<file path="src/rtl/integ_dump_ctrl.sv">
// integ_dump_ctrl: integrate-and-dump controller.
//   After a start, sums cfg_len unsigned samples into an accumulator, then
//   presents the total on a valid/ready output. With cfg_cont set it re-arms
//   a new window on each accepted dump. Otherwise it returns to IDLE.
//
// Ports
//   clk, rstb            clock (rising edge), asynchronous active-low reset
//   start, abort         window request (honoured only in IDLE); abort to IDLE
//   cfg_len, cfg_cont    window length and auto-restart, latched on start
//   in_valid, in_data    sample strobe and unsigned sample
//   out_ready            consumer accepts result
//   out_valid, out_data  result handshake and integrated value
//   out_ovf              accumulator overflowed during the window
//   busy                 high in RUN or DUMP
//   drop                 sticky: a sample arrived while a result was pending
//
// Build option
//   INTEG_OVF_DET_EN  saturate the accumulator on carry-out and report it on
//                     out_ovf. When not defined, the sum wraps and out_ovf is 0.
module integ_dump_ctrl #(
  parameter int N     = 4,
  parameter int CNT_W = 8,
  parameter int ACC_W = 12
) (
  input  logic             clk,
  input  logic             rstb,
  input  logic             start,
  input  logic             abort,
  input  logic [CNT_W-1:0] cfg_len,
  input  logic             cfg_cont,
  input  logic             in_valid,
  input  logic [N-1:0]     in_data,
  input  logic             out_ready,
  output logic             out_valid,
  output logic [ACC_W-1:0] out_data,
  output logic             out_ovf,
  output logic             busy,
  output logic             drop
);

  typedef enum logic [1:0] {IDLE, RUN, DUMP} state_t;

  state_t           state_q;
  logic [ACC_W-1:0] acc_q, acc_d;
  logic [CNT_W-1:0] cnt_q, len_q;
  logic             cont_q, ov_q, drop_q;
  logic [ACC_W-1:0] od_q;
  logic             last_smp;

`ifdef INTEG_OVF_DET_EN
  logic             wovf_q, wovf_d, oo_q;
  logic [ACC_W:0]   sum_full;

  // A carry out pins the accumulator at all-ones. Later adds keep it there
  // because a saturated value plus any nonzero sample carries again.
  assign sum_full = {1'b0, acc_q} + {{(ACC_W + 1 - N){1'b0}}, in_data};
  assign acc_d    = sum_full[ACC_W] ? {ACC_W{1'b1}} : sum_full[ACC_W-1:0];
  assign wovf_d   = wovf_q | sum_full[ACC_W];
  assign out_ovf  = oo_q;
`else
  assign acc_d    = acc_q + ACC_W'(in_data);
  assign out_ovf  = 1'b0;
`endif

  // cnt_q < len_q always holds in RUN, so cnt_q+1 cannot wrap.
  assign last_smp  = (cnt_q + CNT_W'(1)) == len_q;
  assign busy      = (state_q != IDLE);
  assign out_valid = ov_q;
  assign out_data  = od_q;
  assign drop      = drop_q;

  always_ff @(posedge clk or negedge rstb) begin
    if (!rstb) begin
      state_q <= IDLE;
      acc_q   <= '0;
      cnt_q   <= '0;
      len_q   <= '0;
      cont_q  <= 1'b0;
      ov_q    <= 1'b0;
      od_q    <= '0;
      drop_q  <= 1'b0;
`ifdef INTEG_OVF_DET_EN
      wovf_q  <= 1'b0;
      oo_q    <= 1'b0;
`endif
    end else if (abort) begin
      // Abort outranks start, samples and the output handshake.
      state_q <= IDLE;
      ov_q    <= 1'b0;
      acc_q   <= '0;
      cnt_q   <= '0;
`ifdef INTEG_OVF_DET_EN
      wovf_q  <= 1'b0;
`endif
    end else begin
      case (state_q)
        IDLE: begin
          if (start && (cfg_len != '0)) begin
            len_q   <= cfg_len;
            cont_q  <= cfg_cont;
            acc_q   <= '0;
            cnt_q   <= '0;
            drop_q  <= 1'b0;
`ifdef INTEG_OVF_DET_EN
            wovf_q  <= 1'b0;
`endif
            state_q <= RUN;
          end
        end
        RUN: begin
          if (in_valid) begin
            acc_q <= acc_d;
            cnt_q <= cnt_q + CNT_W'(1);
`ifdef INTEG_OVF_DET_EN
            wovf_q <= wovf_d;
`endif
            if (last_smp) begin
              od_q    <= acc_d;
              ov_q    <= 1'b1;
`ifdef INTEG_OVF_DET_EN
              oo_q    <= wovf_d;
`endif
              state_q <= DUMP;
            end
          end
        end
        DUMP: begin
          if (in_valid) drop_q <= 1'b1;
          if (out_ready) begin
            ov_q <= 1'b0;
            if (cont_q) begin
              acc_q   <= '0;
              cnt_q   <= '0;
`ifdef INTEG_OVF_DET_EN
              wovf_q  <= 1'b0;
`endif
              state_q <= RUN;
            end else begin
              state_q <= IDLE;
            end
          end
        end
        default: state_q <= IDLE;
      endcase
    end
  end

endmodule

</file>
<file path="config.mk">
export PLATFORM = asap7
export DESIGN_NAME = integ_dump_ctrl
export DESIGN_NICKNAME = d
export VERILOG_FILES = /design/src/rtl/integ_dump_ctrl.sv
export SDC_FILE = /design/constraint.sdc
export NUM_CORES = 1
export LEC_CHECK = 0
export BUFFER_PORTS_ARGS = -buffer_cell BUFx3_ASAP7_75t_R
export CORE_MARGIN = 1
export CORE_UTILIZATION = 35
export CORNER = TC
export CTS_CLUSTER_DIAMETER = 30
export DETAILED_ROUTE_END_ITERATION = 6
export GPL_ROUTABILITY_DRIVEN = 0
export PLACE_DENSITY = 0.64
export SLEW_MARGIN = 20
export SYNTH_ARGS = -nofsm -noshare
export SYNTH_HDL_FRONTEND = slang
export SYNTH_SLANG_ARGS = --single-unit
export TNS_END_PERCENT = 100
</file>
<file path="constraint.sdc">
# times in ps, capacitances in fF
create_clock -name clk -period 300 [get_ports clk]
set_input_delay 45 -clock clk [delete_from_list [all_inputs] [get_ports clk]]
set_output_delay 45 -clock clk [all_outputs]
set_load 1 [all_outputs]
</file>
# Yosys cells after proc, flatten, opt, wreduce, memory -nomap -nowiden
# Cells that the tools add are included.
# totals
reg_bits	45
in_bits	19
out_inout_bits	16
elab_cells	61
# classes
addsub	2
eq_ne	10
n_mux	27
bitwise	1
n_reduce_logical	13
# op_table
op	n
12-bit two-way mux	5
8-bit two-way mux	5
12-bit one-hot mux with 3 select lines	1
8-bit one-hot mux with 3 select lines	1
4-bit AND reduction	4
3-bit inequality test (second input constant)	5
12-bit by 4-bit adder with 12-bit output	1
2-bit two-way mux	5
8-bit by 1-bit adder with 8-bit output (second input constant)	1
8-bit == test	1
8-bit nonzero test	1
1-bit two-way mux	7
2-bit one-hot mux with 3 select lines	1
5-bit AND reduction	1
2-bit inequality test (second input constant)	2
1-bit one-hot mux with 2 select lines	2
2-bit nonzero test	2
4-bit nonzero test	1
3-bit AND reduction	1
3-bit nonzero test	1
2-bit by 1-bit == test with 1-bit output (second input constant)	1
2-bit == test (second input constant)	1
2-bit logical NOT	1
1-bit logical AND	1
1-bit inverter	1

# Depth between registers and ports, before layout
# Gate-level depths: netlist of the first run.
# depth
ltp_word	6
mapped_depth	8
depth_no_buf	8

# Worst setup path after synthesis of the first run
# Ideal clock, no wire load.
# synth_timing
path_kind	register to register
startpoint	reg acc_q[0]
endpoint	reg od_q[10] (netlist: out_data[10])
setup_ps	18.7
t_arrival_ps	324.7
t_required_ps	281.3
setup_slack_ps	-43.4
path_stages_with_launch	9
path_buffers	0
synth_period_minus_slack_ps	343.4
path_cell_list	DFFASRHQNx1 -> INVx1 -> AND2x2 -> FAx1 -> OA22x2 -> AO211x2 -> OR5x1 -> XOR2x2 -> AO21x2
# synth_via
elab_chain_cells	1
# synth_lines
element	line_no	source
start: declaration	44	logic [ACC_W-1:0] acc_q, acc_d;
start signal: assignment	75	acc_q <= '0;
start signal: assignment	90	acc_q <= '0;
start signal: assignment	101	acc_q <= '0;
12-bit by 4-bit adder with 12-bit output	61	assign acc_d = acc_q + ACC_W'(in_data);
end signal: assignment	80	od_q <= '0;
end signal: assignment	118	od_q <= acc_d;
end: declaration	47	logic [ACC_W-1:0] od_q;
# Every way passes these cells.
# A chain may end at the register's enable or synchronous reset.

# Final worst setup path of the first run
# layout_timing
startpoint	reg cnt_q[1]
endpoint	reg od_q[1] (netlist: out_data[1])
# layout_via
elab_chain_cells	3
# layout_lines
element	line_no	source
start: declaration	45	logic [CNT_W-1:0] cnt_q, len_q;
start signal: assignment	113	cnt_q <= cnt_q + CNT_W'(1);
8-bit by 1-bit adder with 8-bit output	66	assign last_smp = (cnt_q + CNT_W'(1)) == len_q;
8-bit == test	66	
4-bit AND reduction (no source line)	--	
# Every way passes these cells.

==> results of run 1 <==
## placed cells by master, fill, tap and decap left out, types with 5 or more instances in the layout
cell type,instances
OR4x1,8
AOI21x1,6
AO21x1,36
OAI21x1,18
TIEHIx1,45
OA21x2,26
XNOR2x2,14
XOR2x2,5
BUFx3,68
BUFx4,5
INVx1,34
OR3x1,13
DFFASRHQNx1,45
NOR2x1,12
## state kept, by name (all words and copies together), names as in the netlist
signal	cells
out_data	12
out_valid	1
state_q	2
len_q	8
cont_q	1
acc_q	12
cnt_q	8
drop	1
## path summary, 6_finish.rpt
kind / from / endpoint / slack (ps) / cells past startpoint
worst max-delay path: cnt_q[1]$_DFFE_PN0P_ / out_data[1]$_DFFE_PN0P_ / -21 / 9
worst min-delay path: rstb / out_data[7]$_DFFE_PN0P_ / 2 / 1
worst max register to register: cnt_q[1]$_DFFE_PN0P_ / out_data[1]$_DFFE_PN0P_ / -21 / 9
worst min register to register: out_valid$_DFFE_PN0P_ / out_valid$_DFFE_PN0P_ / 58 / 1
max in group asynchronous: rstb / cnt_q[4]$_DFFE_PN0P_ / 264 / 1
min in group clk: cfg_cont / cont_q$_DFFE_PN0P_ / 2 / 2
## repair_timing
item                       in CTS  in global routing
setup buffers                   1                  1
gates resized for setup         1                  1
setup endpoints to repair      18                 20
cloned                          0                  0
pin swaps                       1                  3
## cell usage after synthesis, drive strengths merged
cell,count,area (um^2)
DFFASRHQN,45,17.1
AO21,40,3.56
INV,34,1.49
OA21,26,2.65
OAI21,18,2.10
BUF,17,1.59
XNOR2,16,2.60
NOR2,14,1.22
OR3,14,1.24
OR4,8,0.816
AOI21,6,0.700
XOR2,5,0.802
AND2,4,0.350
NAND2,4,0.350
OR2,4,0.350
AND3,3,0.262
AND4,3,0.306
OR5,3,0.350
AO221,2,0.292
AOI211,2,0.350
FA,2,0.408
NAND3,2,0.321
OA211,2,0.233
AND5,1,0.117
AO211,1,0.233
AO22,1,0.131
AO31,1,0.233
MAJ,1,0.131
NOR3,1,0.160
OA22,1,0.146
OAI22,1,0.146
TIEHI,1,0.0437
TIELO,1,0.0437
## area by class of cell
cell class	count	area share, %
clock inverters	3	0.518
repair buffers	71	12.6
multi-input cells	186	40.8
inverters	34	2.93
well taps	78	4.49
flip-flops and latches	45	33.7
clock buffers	5	1.01
tie cells	46	3.97
## through the flow
stage / hold WS [ps] / utilization (%)
global route: 1.14 / 44.8
floorplan: 23.8 / -
CTS: 1.04 / 44.7
detailed placement: 58.3 / 43.9
global placement: 58.1 / 43.9
finish: 1.58 / 44.8
## power by group
| part | total (W) | switching, W | internal [W] |
|---|---|---|---|
| registers | 0.000171 | 0.0000216 | 0.000149 |
| clock network | 0.000100 | 0.0000645 | 0.0000356 |
| logic | 0.000148 | 0.0000660 | 0.0000819 |
| total | 0.000419 | 0.000152 | 0.000267 |
## cell families after synthesis
logic type	share of synthesized area [%]
and+or+nand+nor	14.3
DFF	41.8
AOI/OAI and AO/OA	26.4
buffers and inverters	7.54
xor gates and xnor gates	8.33
other	0.215
adders and majority gates	1.32
## critical path: stages, from the launching register on
cell	delay [ps]
DFFASRHQNx1	68
BUFx3	27
BUFx6f	18
OR2x2	23
OR3x1	28
AO21x1	21
AO221x2	43
BUFx3	31
OA21x2	28
AOI21x1	12
## per-layer routing
| metal | part of all wire, % | up-vias | GRT usage, % |
|---|---|---|---|
| M1 | - | 1124 | - |
| M2 | 39 | 1623 | 12.8 |
| M3 | 50 | 137 | 11.7 |
| M4 | 8.7 | 15 | 2.02 |
| M5 | 1.6 | 0 | 1.05 |
| M6 | 0 | 0 | 0 |
| M7 | 0 | - | 0 |
==> summary.txt, run 1 <==
Outcome
  – Status: complete, but fails checks
  – Failing checks: setup timing

Timing
  – Rel. slew slack: 56.9%
  – FMAX: 3120 MHz
  – Final hold vios: 0
  – Min cycle time layout: roughly 320 ps
  – Slew @ Worst Pin: ~140 ps
  – RSZ-0062 raised after global routing: yes
  – Worst Setup Slack, final: -20.7 ps
  – Fin. max-slew vios: 0
  – # setup viols final: 17
  – Final setup skew: roughly 5 ps
  – TNS Setup: -263 ps
  – Final Cycle Share: 107%

Placement
  – Number of I/O port buffers: 33
  – Placed inst area: between 40 and 50 um^2
  – Placed insts: 458
  – Post-DP HPWL: about 560 um
  – Pre-CTS setup slack: -27.6 ps

Floorplanning
  – Core footprint: 113 um^2
  – Die area: ~160 um^2
  – FP Rows: 39
  – Die Ht: about 13 um
  – Die X-Extent: approximately 13 um
  – Initial Util: a little over a third
  – Top-level I/O count: 35

Clock network
  – CTS Hold Buffers Added: 0
  – Reg clk slew, reported paths: a little under 30 ps
  – H-tree Lvls: 2
  – Sinks on Clock Net: 45
  – CTS root buf: BUFx4
  – CTS tree: done
  – Total CTS buffers: 5
  – Clock Latency Late Sink: 59 ps
  – Clock tree buffer depth: 2

Yosys
  – Syn avg cell area: approximately 0.14 um^2
  – Distinct cells, synth: 39
  – Mapped Cells: around 280
  – #FFs+latches synth: 45
  – Sequential element share of the synthesized area: between 40% and 50%
  – Yosys warns: 1
  – Mapped cell area: between 40 and 50 um^2

Worst setup path
  – Setup Crit Path Kind: register to register
  – Critical Path Sink Type: register
  – Crit Path Max Fanout: 12
  – CP startpoint kind: register
  – Worst endpoint data arrival time: approximately 360 ps
  – Worst EP required: between 300 and 400 ps

Global routing
  – GR Overflow Total: 0
  – Total GRT Usage: under 10%
  – Largest net degree at the start of global routing: 46
  – First-pass GRT wire length: around 1200 um
  – Vias in the first global route: about 2800

Final layout
  – Cell area after layout: slightly above 50 um^2
  – Fillers: slightly below 600
  – Fraction of layout cells with a size suffix above 1: 37.4%
  – Final net count: 410
  – # diodes: 0
  – Area occupied by multi-input gates: between 20 and 25 um^2
  – Area occupied by registers: approximately 17 um^2
  – Post-route insts no fill: 468
  – Layout area overhead: 24.3%

Detailed routing
  – M4 Routed Length: 65 um
  – DR WL M3: 375 um
  – Wire length per cell: 1.60 um
  – Vias/cell: 6.19
  – Vias post-DR: 2899
  – DRT Wirelength: approximately 750 um
  – M2 wire length: roughly 290 um
  – Drt initial violations: 88
  – DRC errors left: 0
  – Pre-Repair DR Iteration Count: 3
  – Post-DRT Antenna Nets: 0

Min path
  – Worst hold path class: primary input to asynchronous set/reset pin

Pwr
  – Total chip power: approximately 0.00042 W
  – LEAKAGE: about 40 nW
  – VDD IR max: just under 0.003 V
  – Pwr Density: 8270 nW/um^2

Flow run
  – MaxCap Viol Count: 0
Note: power is estimated with default switching activity, not from simulation.
==> run 2, diff against run 1 <==
==> constraint.sdc (replaced) <==
# times in ps, capacitances in fF
create_clock -name clk -period 300 [get_ports clk]
set_input_delay 30 -clock clk [delete_from_list [all_inputs] [get_ports clk]]
set_output_delay 30 -clock clk [all_outputs]
set_load 1 [all_outputs]
==> summary.txt, run 2 (synthesized netlist as in run 1, its figures left out) <==
Floorplanning
  – Initial Util: between 30% and 40%
  – Die X-Extent: ~13 um
  – Die area: 164 um^2
  – Die Ht: 12.8 um
  – Core footprint: 113 um^2
  – FP Rows: 39
  – Top-level I/O count: 35

Detailed routing
  – DRC errors left: 0
  – M4 Routed Length: between 70 and 80 um
  – Wire length per cell: around 1.6 um
  – Post-DRT Antenna Nets: 0
  – Drt initial violations: 27
  – Pre-Repair DR Iteration Count: 3
  – M2 wire length: about 300 um
  – DRT Wirelength: around 800 um
  – DR WL M3: 392 um
  – Vias/cell: approximately 6.2
  – Vias post-DR: between 2000 and 3000

Pwr
  – VDD IR max: between 0.003 and 0.004 V
  – Pwr Density: between 8000 and 9000 nW/um^2
  – LEAKAGE: 42.1 nW

Clock network
  – Total CTS buffers: 5
  – H-tree Lvls: 2
  – Reg clk slew, reported paths: between 20 and 30 ps
  – CTS root buf: BUFx4
  – Sinks on Clock Net: 45
  – Clock Latency Late Sink: between 50 and 60 ps
  – Clock tree buffer depth: 2
  – CTS tree: done

Final layout
  – Post-layout util: a little under half
  – Most frequent cells in the layout: BUFx3 (64), DFFASRHQNx1 (45), TIEHIx1 (45), AO21x1 (36), INVx1 (34)
  – Layout area overhead: 27.4%
  – # diodes: 0
  – Fraction of layout cells with a size suffix above 1: about two fifths
  – Post-route insts no fill: ~480
  – Final net count: roughly 420
  – Commonest non-fill, non-tap cell in the layout: BUFx3

Timing
  – Worst Setup Slack, final: -21.2 ps
  – RSZ-0062 raised after global routing: yes
  – Rel. slew slack: 56.5%
  – FMAX: about 3100 MHz
  – Final hold vios: 0
  – Fin. max-slew vios: 0
  – Min cycle time layout: around 320 ps
  – Final setup skew: 4.00 ps
  – # setup viols final: 18
  – Slew @ Worst Pin: around 140 ps
  – Final Cycle Share: 107%
  – Smallest hold slack: approximately 1.5 ps

Outcome
  – Failing checks: setup timing
  – Status: complete, but fails checks

Worst setup path
  – Setup Crit Path Kind: register to register
  – CP startpoint kind: register
  – Crit Path Max Fanout: 3
  – Worst EP required: 355 ps
  – Worst endpoint data arrival time: 376 ps
  – Critical Path Sink Type: register

Flow run
  – MaxCap Viol Count: 0

Global routing
  – Vias in the first global route: 2834
  – Total GRT Usage: between 6 and 7%
  – First-pass GRT wire length: approximately 1300 um
  – GR Overflow Total: 0
  – Largest net degree at the start of global routing: between 40 and 50

Placement
  – Placed insts: between 400 and 500
  – Number of I/O port buffers: 33
  – Pre-CTS setup slack: -22.3 ps
  – Post-DP HPWL: roughly 570 um

Min path
  – Worst hold path class: primary input to register
run 2: cell types whose count changed in the layout (fill, tap and decap cells not counted), moves of 2 or more:
cell and change:
BUFx3 -4, BUFx10 +2, BUFx6f +4, BUFx2 +11, INVx3 -2
run 2: layout make-up:
class,count,area (um^2)
Inverter,34,1.49
Tie cell,46,2.01
Timing Repair Buffer,82,7.42
Tap cell,78,2.27
Clock buffer,7,0.919
Fill cell,571,61.2
Clock inverter,1,0.0875
Sequential cell,45,17.1
Multi-Input combinational cell,186,20.7
run 2: worst paths after layout:
kind	cells after the start	end	slack (ps)	startpoint
min in group asynchronous	2	out_data[11]$_DFFE_PN0P_	5	rstb
max	9	out_data[11]$_DFFE_PN0P_	-21	cnt_q[1]$_DFFE_PN0P_
min reg2reg	1	out_valid$_DFFE_PN0P_	57	out_valid$_DFFE_PN0P_
max in group asynchronous	2	cnt_q[0]$_DFFE_PN0P_	261	rstb
min	3	drop$_DFFE_PN0P_	2	abort
max reg2reg	9	out_data[11]$_DFFE_PN0P_	-21	cnt_q[1]$_DFFE_PN0P_
run 2: layer usage:
metal  track usage [%]  share of wire [%]  up-vias
M7                   0                  0        -
M1                   -                  -     1146
M2                13.5                 39     1659
M4                2.06                9.2       18
M6                   0                  0        0
M3                12.7                 50      150
M5                1.35                1.9        0
run 2: worst max-delay path, stage by stage, from the launching register on:
cell	delay, ps
DFFASRHQNx1	67
BUFx3	27
BUFx6f	18
OR2x2	23
OR3x1	29
AO21x1	21
AO221x2	43
BUFx3	24
OR3x1	36
OA21x2	28
run 2: through the flow:
stage	instance area, um^2	setup TNS, ps	total power [W]
after global routing	51.9	-440	0.000460
after CTS	51.7	-274	0.000445
final	51.9	-265	0.000443
after global placement	49.5	-197	0.000321
after detailed placement	49.5	-245	0.000323
after floorplan	42.8	-497	0.000291
run 2: where the power goes:
part / internal [W] / switching, W
registers: 0.000149 / 0.0000216
logic: 0.0000840 / 0.0000669
clock network: 0.0000598 / 0.0000609
run 2: repair_timing:
item,CTS,global route
gates cloned,0,0
hold buffers,11,0
endpoints found under the hold margin,55,0
setup endpoints to repair,18,21
setup buffers,3,1
resized for setup,2,3
pin swaps,1,2
==> run 3, diff against run 2 <==
--- a/config.mk
+++ b/config.mk
@@ -17,4 +17,4 @@
 export SYNTH_ARGS = -nofsm -noshare
 export SYNTH_HDL_FRONTEND = slang
 export SYNTH_SLANG_ARGS = --single-unit
-export TNS_END_PERCENT = 100
+export TNS_END_PERCENT = 50
==> constraint.sdc (replaced) <==
# times in ps, capacitances in fF
create_clock -name clk -period 300 [get_ports clk]
set_input_delay 30 -clock clk [delete_from_list [all_inputs] [get_ports clk]]
set_output_delay 30 -clock clk [all_outputs]
set_load 2 [all_outputs]
==> summary.txt, run 3 (synthesized netlist as in run 1, its figures left out) <==
Floorplanning
  – Core footprint: between 100 and 150 um^2
  – Die Ht: approximately 13 um
  – Die area: around 160 um^2
  – Die X-Extent: 12.8 um
  – Initial Util: a little over a third
  – FP Rows: 39
  – Top-level I/O count: 35

Pwr
  – Total chip power: 0.000432 W
  – LEAKAGE: around 42 nW
  – Pwr Density: between 8000 and 9000 nW/um^2
  – VDD IR max: 0.00356 V

Final layout
  – Fillers: about 600
  – Cell area after layout: just over 50 um^2
  – Commonest non-fill, non-tap cell in the layout: BUFx3
  – # diodes: 0
  – Layout area overhead: 27.1%
  – Most frequent cells in the layout: BUFx3 (70), DFFASRHQNx1 (45), TIEHIx1 (45), AO21x1 (36), INVx1 (34)
  – Final net count: around 420
  – Fraction of layout cells with a size suffix above 1: approximately two fifths

Worst setup path
  – Crit Path Max Fanout: 10
  – R2R Path End: out_data[6]$_DFFE_PN0P_
  – Worst r2r path cells: 7
  – Setup Crit Path Kind: register to register
  – Worst endpoint data arrival time: ~360 ps
  – Worst r2r src: cnt_q[2]$_DFFE_PN0P_
  – Reg2reg setup slack: -15 ps
  – Crit path from: cnt_q[2]$_DFFE_PN0P_
  – Worst EP required: between 300 and 400 ps
  – Critical Path Sink Type: register
  – CP startpoint kind: register

Global routing
  – GR Overflow Total: 0
  – Largest net degree at the start of global routing: 46
  – Total GRT Usage: 5.85%
  – Vias in the first global route: 2835
  – First-pass GRT wire length: about 1300 um

Timing
  – FMAX: 3170 MHz
  – Min cycle time layout: around 320 ps
  – Final hold vios: 0
  – Final setup skew: about 3.8 ps
  – Worst Setup Slack, final: -15.1 ps
  – TNS Setup: -175 ps
  – Slew @ Worst Pin: approximately 140 ps
  – # setup viols final: 15
  – RSZ-0062 raised after global routing: yes
  – Final Cycle Share: 105%
  – Rel. slew slack: a little under three fifths
  – Fin. max-slew vios: 0

Detailed routing
  – DRT Wirelength: between 700 and 800 um
  – Vias post-DR: around 2900
  – Pre-Repair DR Iteration Count: 3
  – DRC errors left: 0
  – Post-DRT Antenna Nets: 0
  – Drt initial violations: 39
  – Vias/cell: 5.98
  – Wire length per cell: approximately 1.6 um

Clock network
  – Total CTS buffers: 5
  – Clock Latency Late Sink: 58 ps
  – Reg clk slew, reported paths: around 28 ps
  – CTS root buf: BUFx4
  – Clock tree buffer depth: 2
  – Sinks on Clock Net: 45
  – PostCTS Resize Cnt: 0
  – CTS tree: done
  – H-tree Lvls: 2

Min path
  – Worst hold path class: primary input to asynchronous set/reset pin

Placement
  – Post-DP HPWL: around 560 um
  – Number of I/O port buffers: 33
  – Placed inst area: between 40 and 50 um^2
  – Pre-CTS setup slack: -18.5 ps

Flow run
  – MaxCap Viol Count: 0

Outcome
  – Failing checks: setup timing
  – Status: complete, but fails checks
-- run 3: cell count changes in the layout (fill, tap and decap cells not counted), sizes merged --
cell / change
INV: +1
BUF: +2
-- run 3: worst max-delay path by stage --
| stage | endpoint | slack (ps) | cells past startpoint |
|---|---|---|---|
| 4_1_cts | out_data[6]$_DFFE_PN0P_ | -16 | 7 |
| 3_5_place_dp | out_data[4]$_DFFE_PN0P_ | -18 | 10 |
| 3_3_place_gp | out_data[4]$_DFFE_PN0P_ | -18 | 10 |
| 5_1_grt | out_data[6]$_DFFE_PN0P_ | -25 | 7 |
| 2_1_floorplan | out_valid$_DFFE_PN0P_ | -42 | 8 |
| 6_report | out_data[6]$_DFFE_PN0P_ | -15 | 7 |
-- run 3: per-stage QoR --
| stage | util, % | hold WS, ps | instances |
|---|---|---|---|
| 3_3_place_gp | 44.0 | 53.4 | 459 |
| 2_1_floorplan | - | 8.84 | 328 |
| 4_1_cts | 45.6 | 1.72 | 480 |
| 3_5_place_dp | 44.0 | 53.8 | 459 |
| 5_1_grt | 45.8 | 3.70 | 482 |
| 6_report | 45.8 | 3.09 | 482 |
-- run 3: repair_timing --
action                     4_1_cts  5_1_grt
hold endpoints to repair        54        0
setup buffers                    3        2
pin swaps                       11        4
setup endpoints to repair       17       18
hold buffers                    10        0
-- run 3: layer usage --
metal,global-route usage (%),vias up,wire (um)
M3,11.9,112,381
M4,1.89,18,65
M2,13.5,1600,294
M6,0,0,0
M1,-,1152,-
M7,0,-,0
M5,1.30,0,15
-- run 3: final cells by class --
class | instances | area (um^2) | area share (%)
clock buffer | 6 | 0.685 | 1.32
inverter | 34 | 1.49 | 2.87
clock inverter | 2 | 0.160 | 0.310
timing repair buffer | 85 | 7.58 | 14.6
tie | 46 | 2.01 | 3.88
multi-input combinational | 186 | 20.6 | 39.7
sequential | 45 | 17.1 | 32.9
tap | 78 | 2.27 | 4.39
-- run 3: report_power, final --
part           leakage (nW)  internal (W)  switching (W)
Combinational          33.7     0.0000875      0.0000694
Sequential             7.09      0.000149      0.0000197
Clock                  1.01     0.0000445      0.0000612
Total                  41.8      0.000281       0.000150
-- run 3: critical path, stage by stage (launching register included) --
cell         delay, ps
DFFASRHQNx1         64
OR5x1               62
OR3x1               40
XNOR2x1             25
OR3x2               45
NOR2x1              17
BUFx6f              22
OA21x2              22
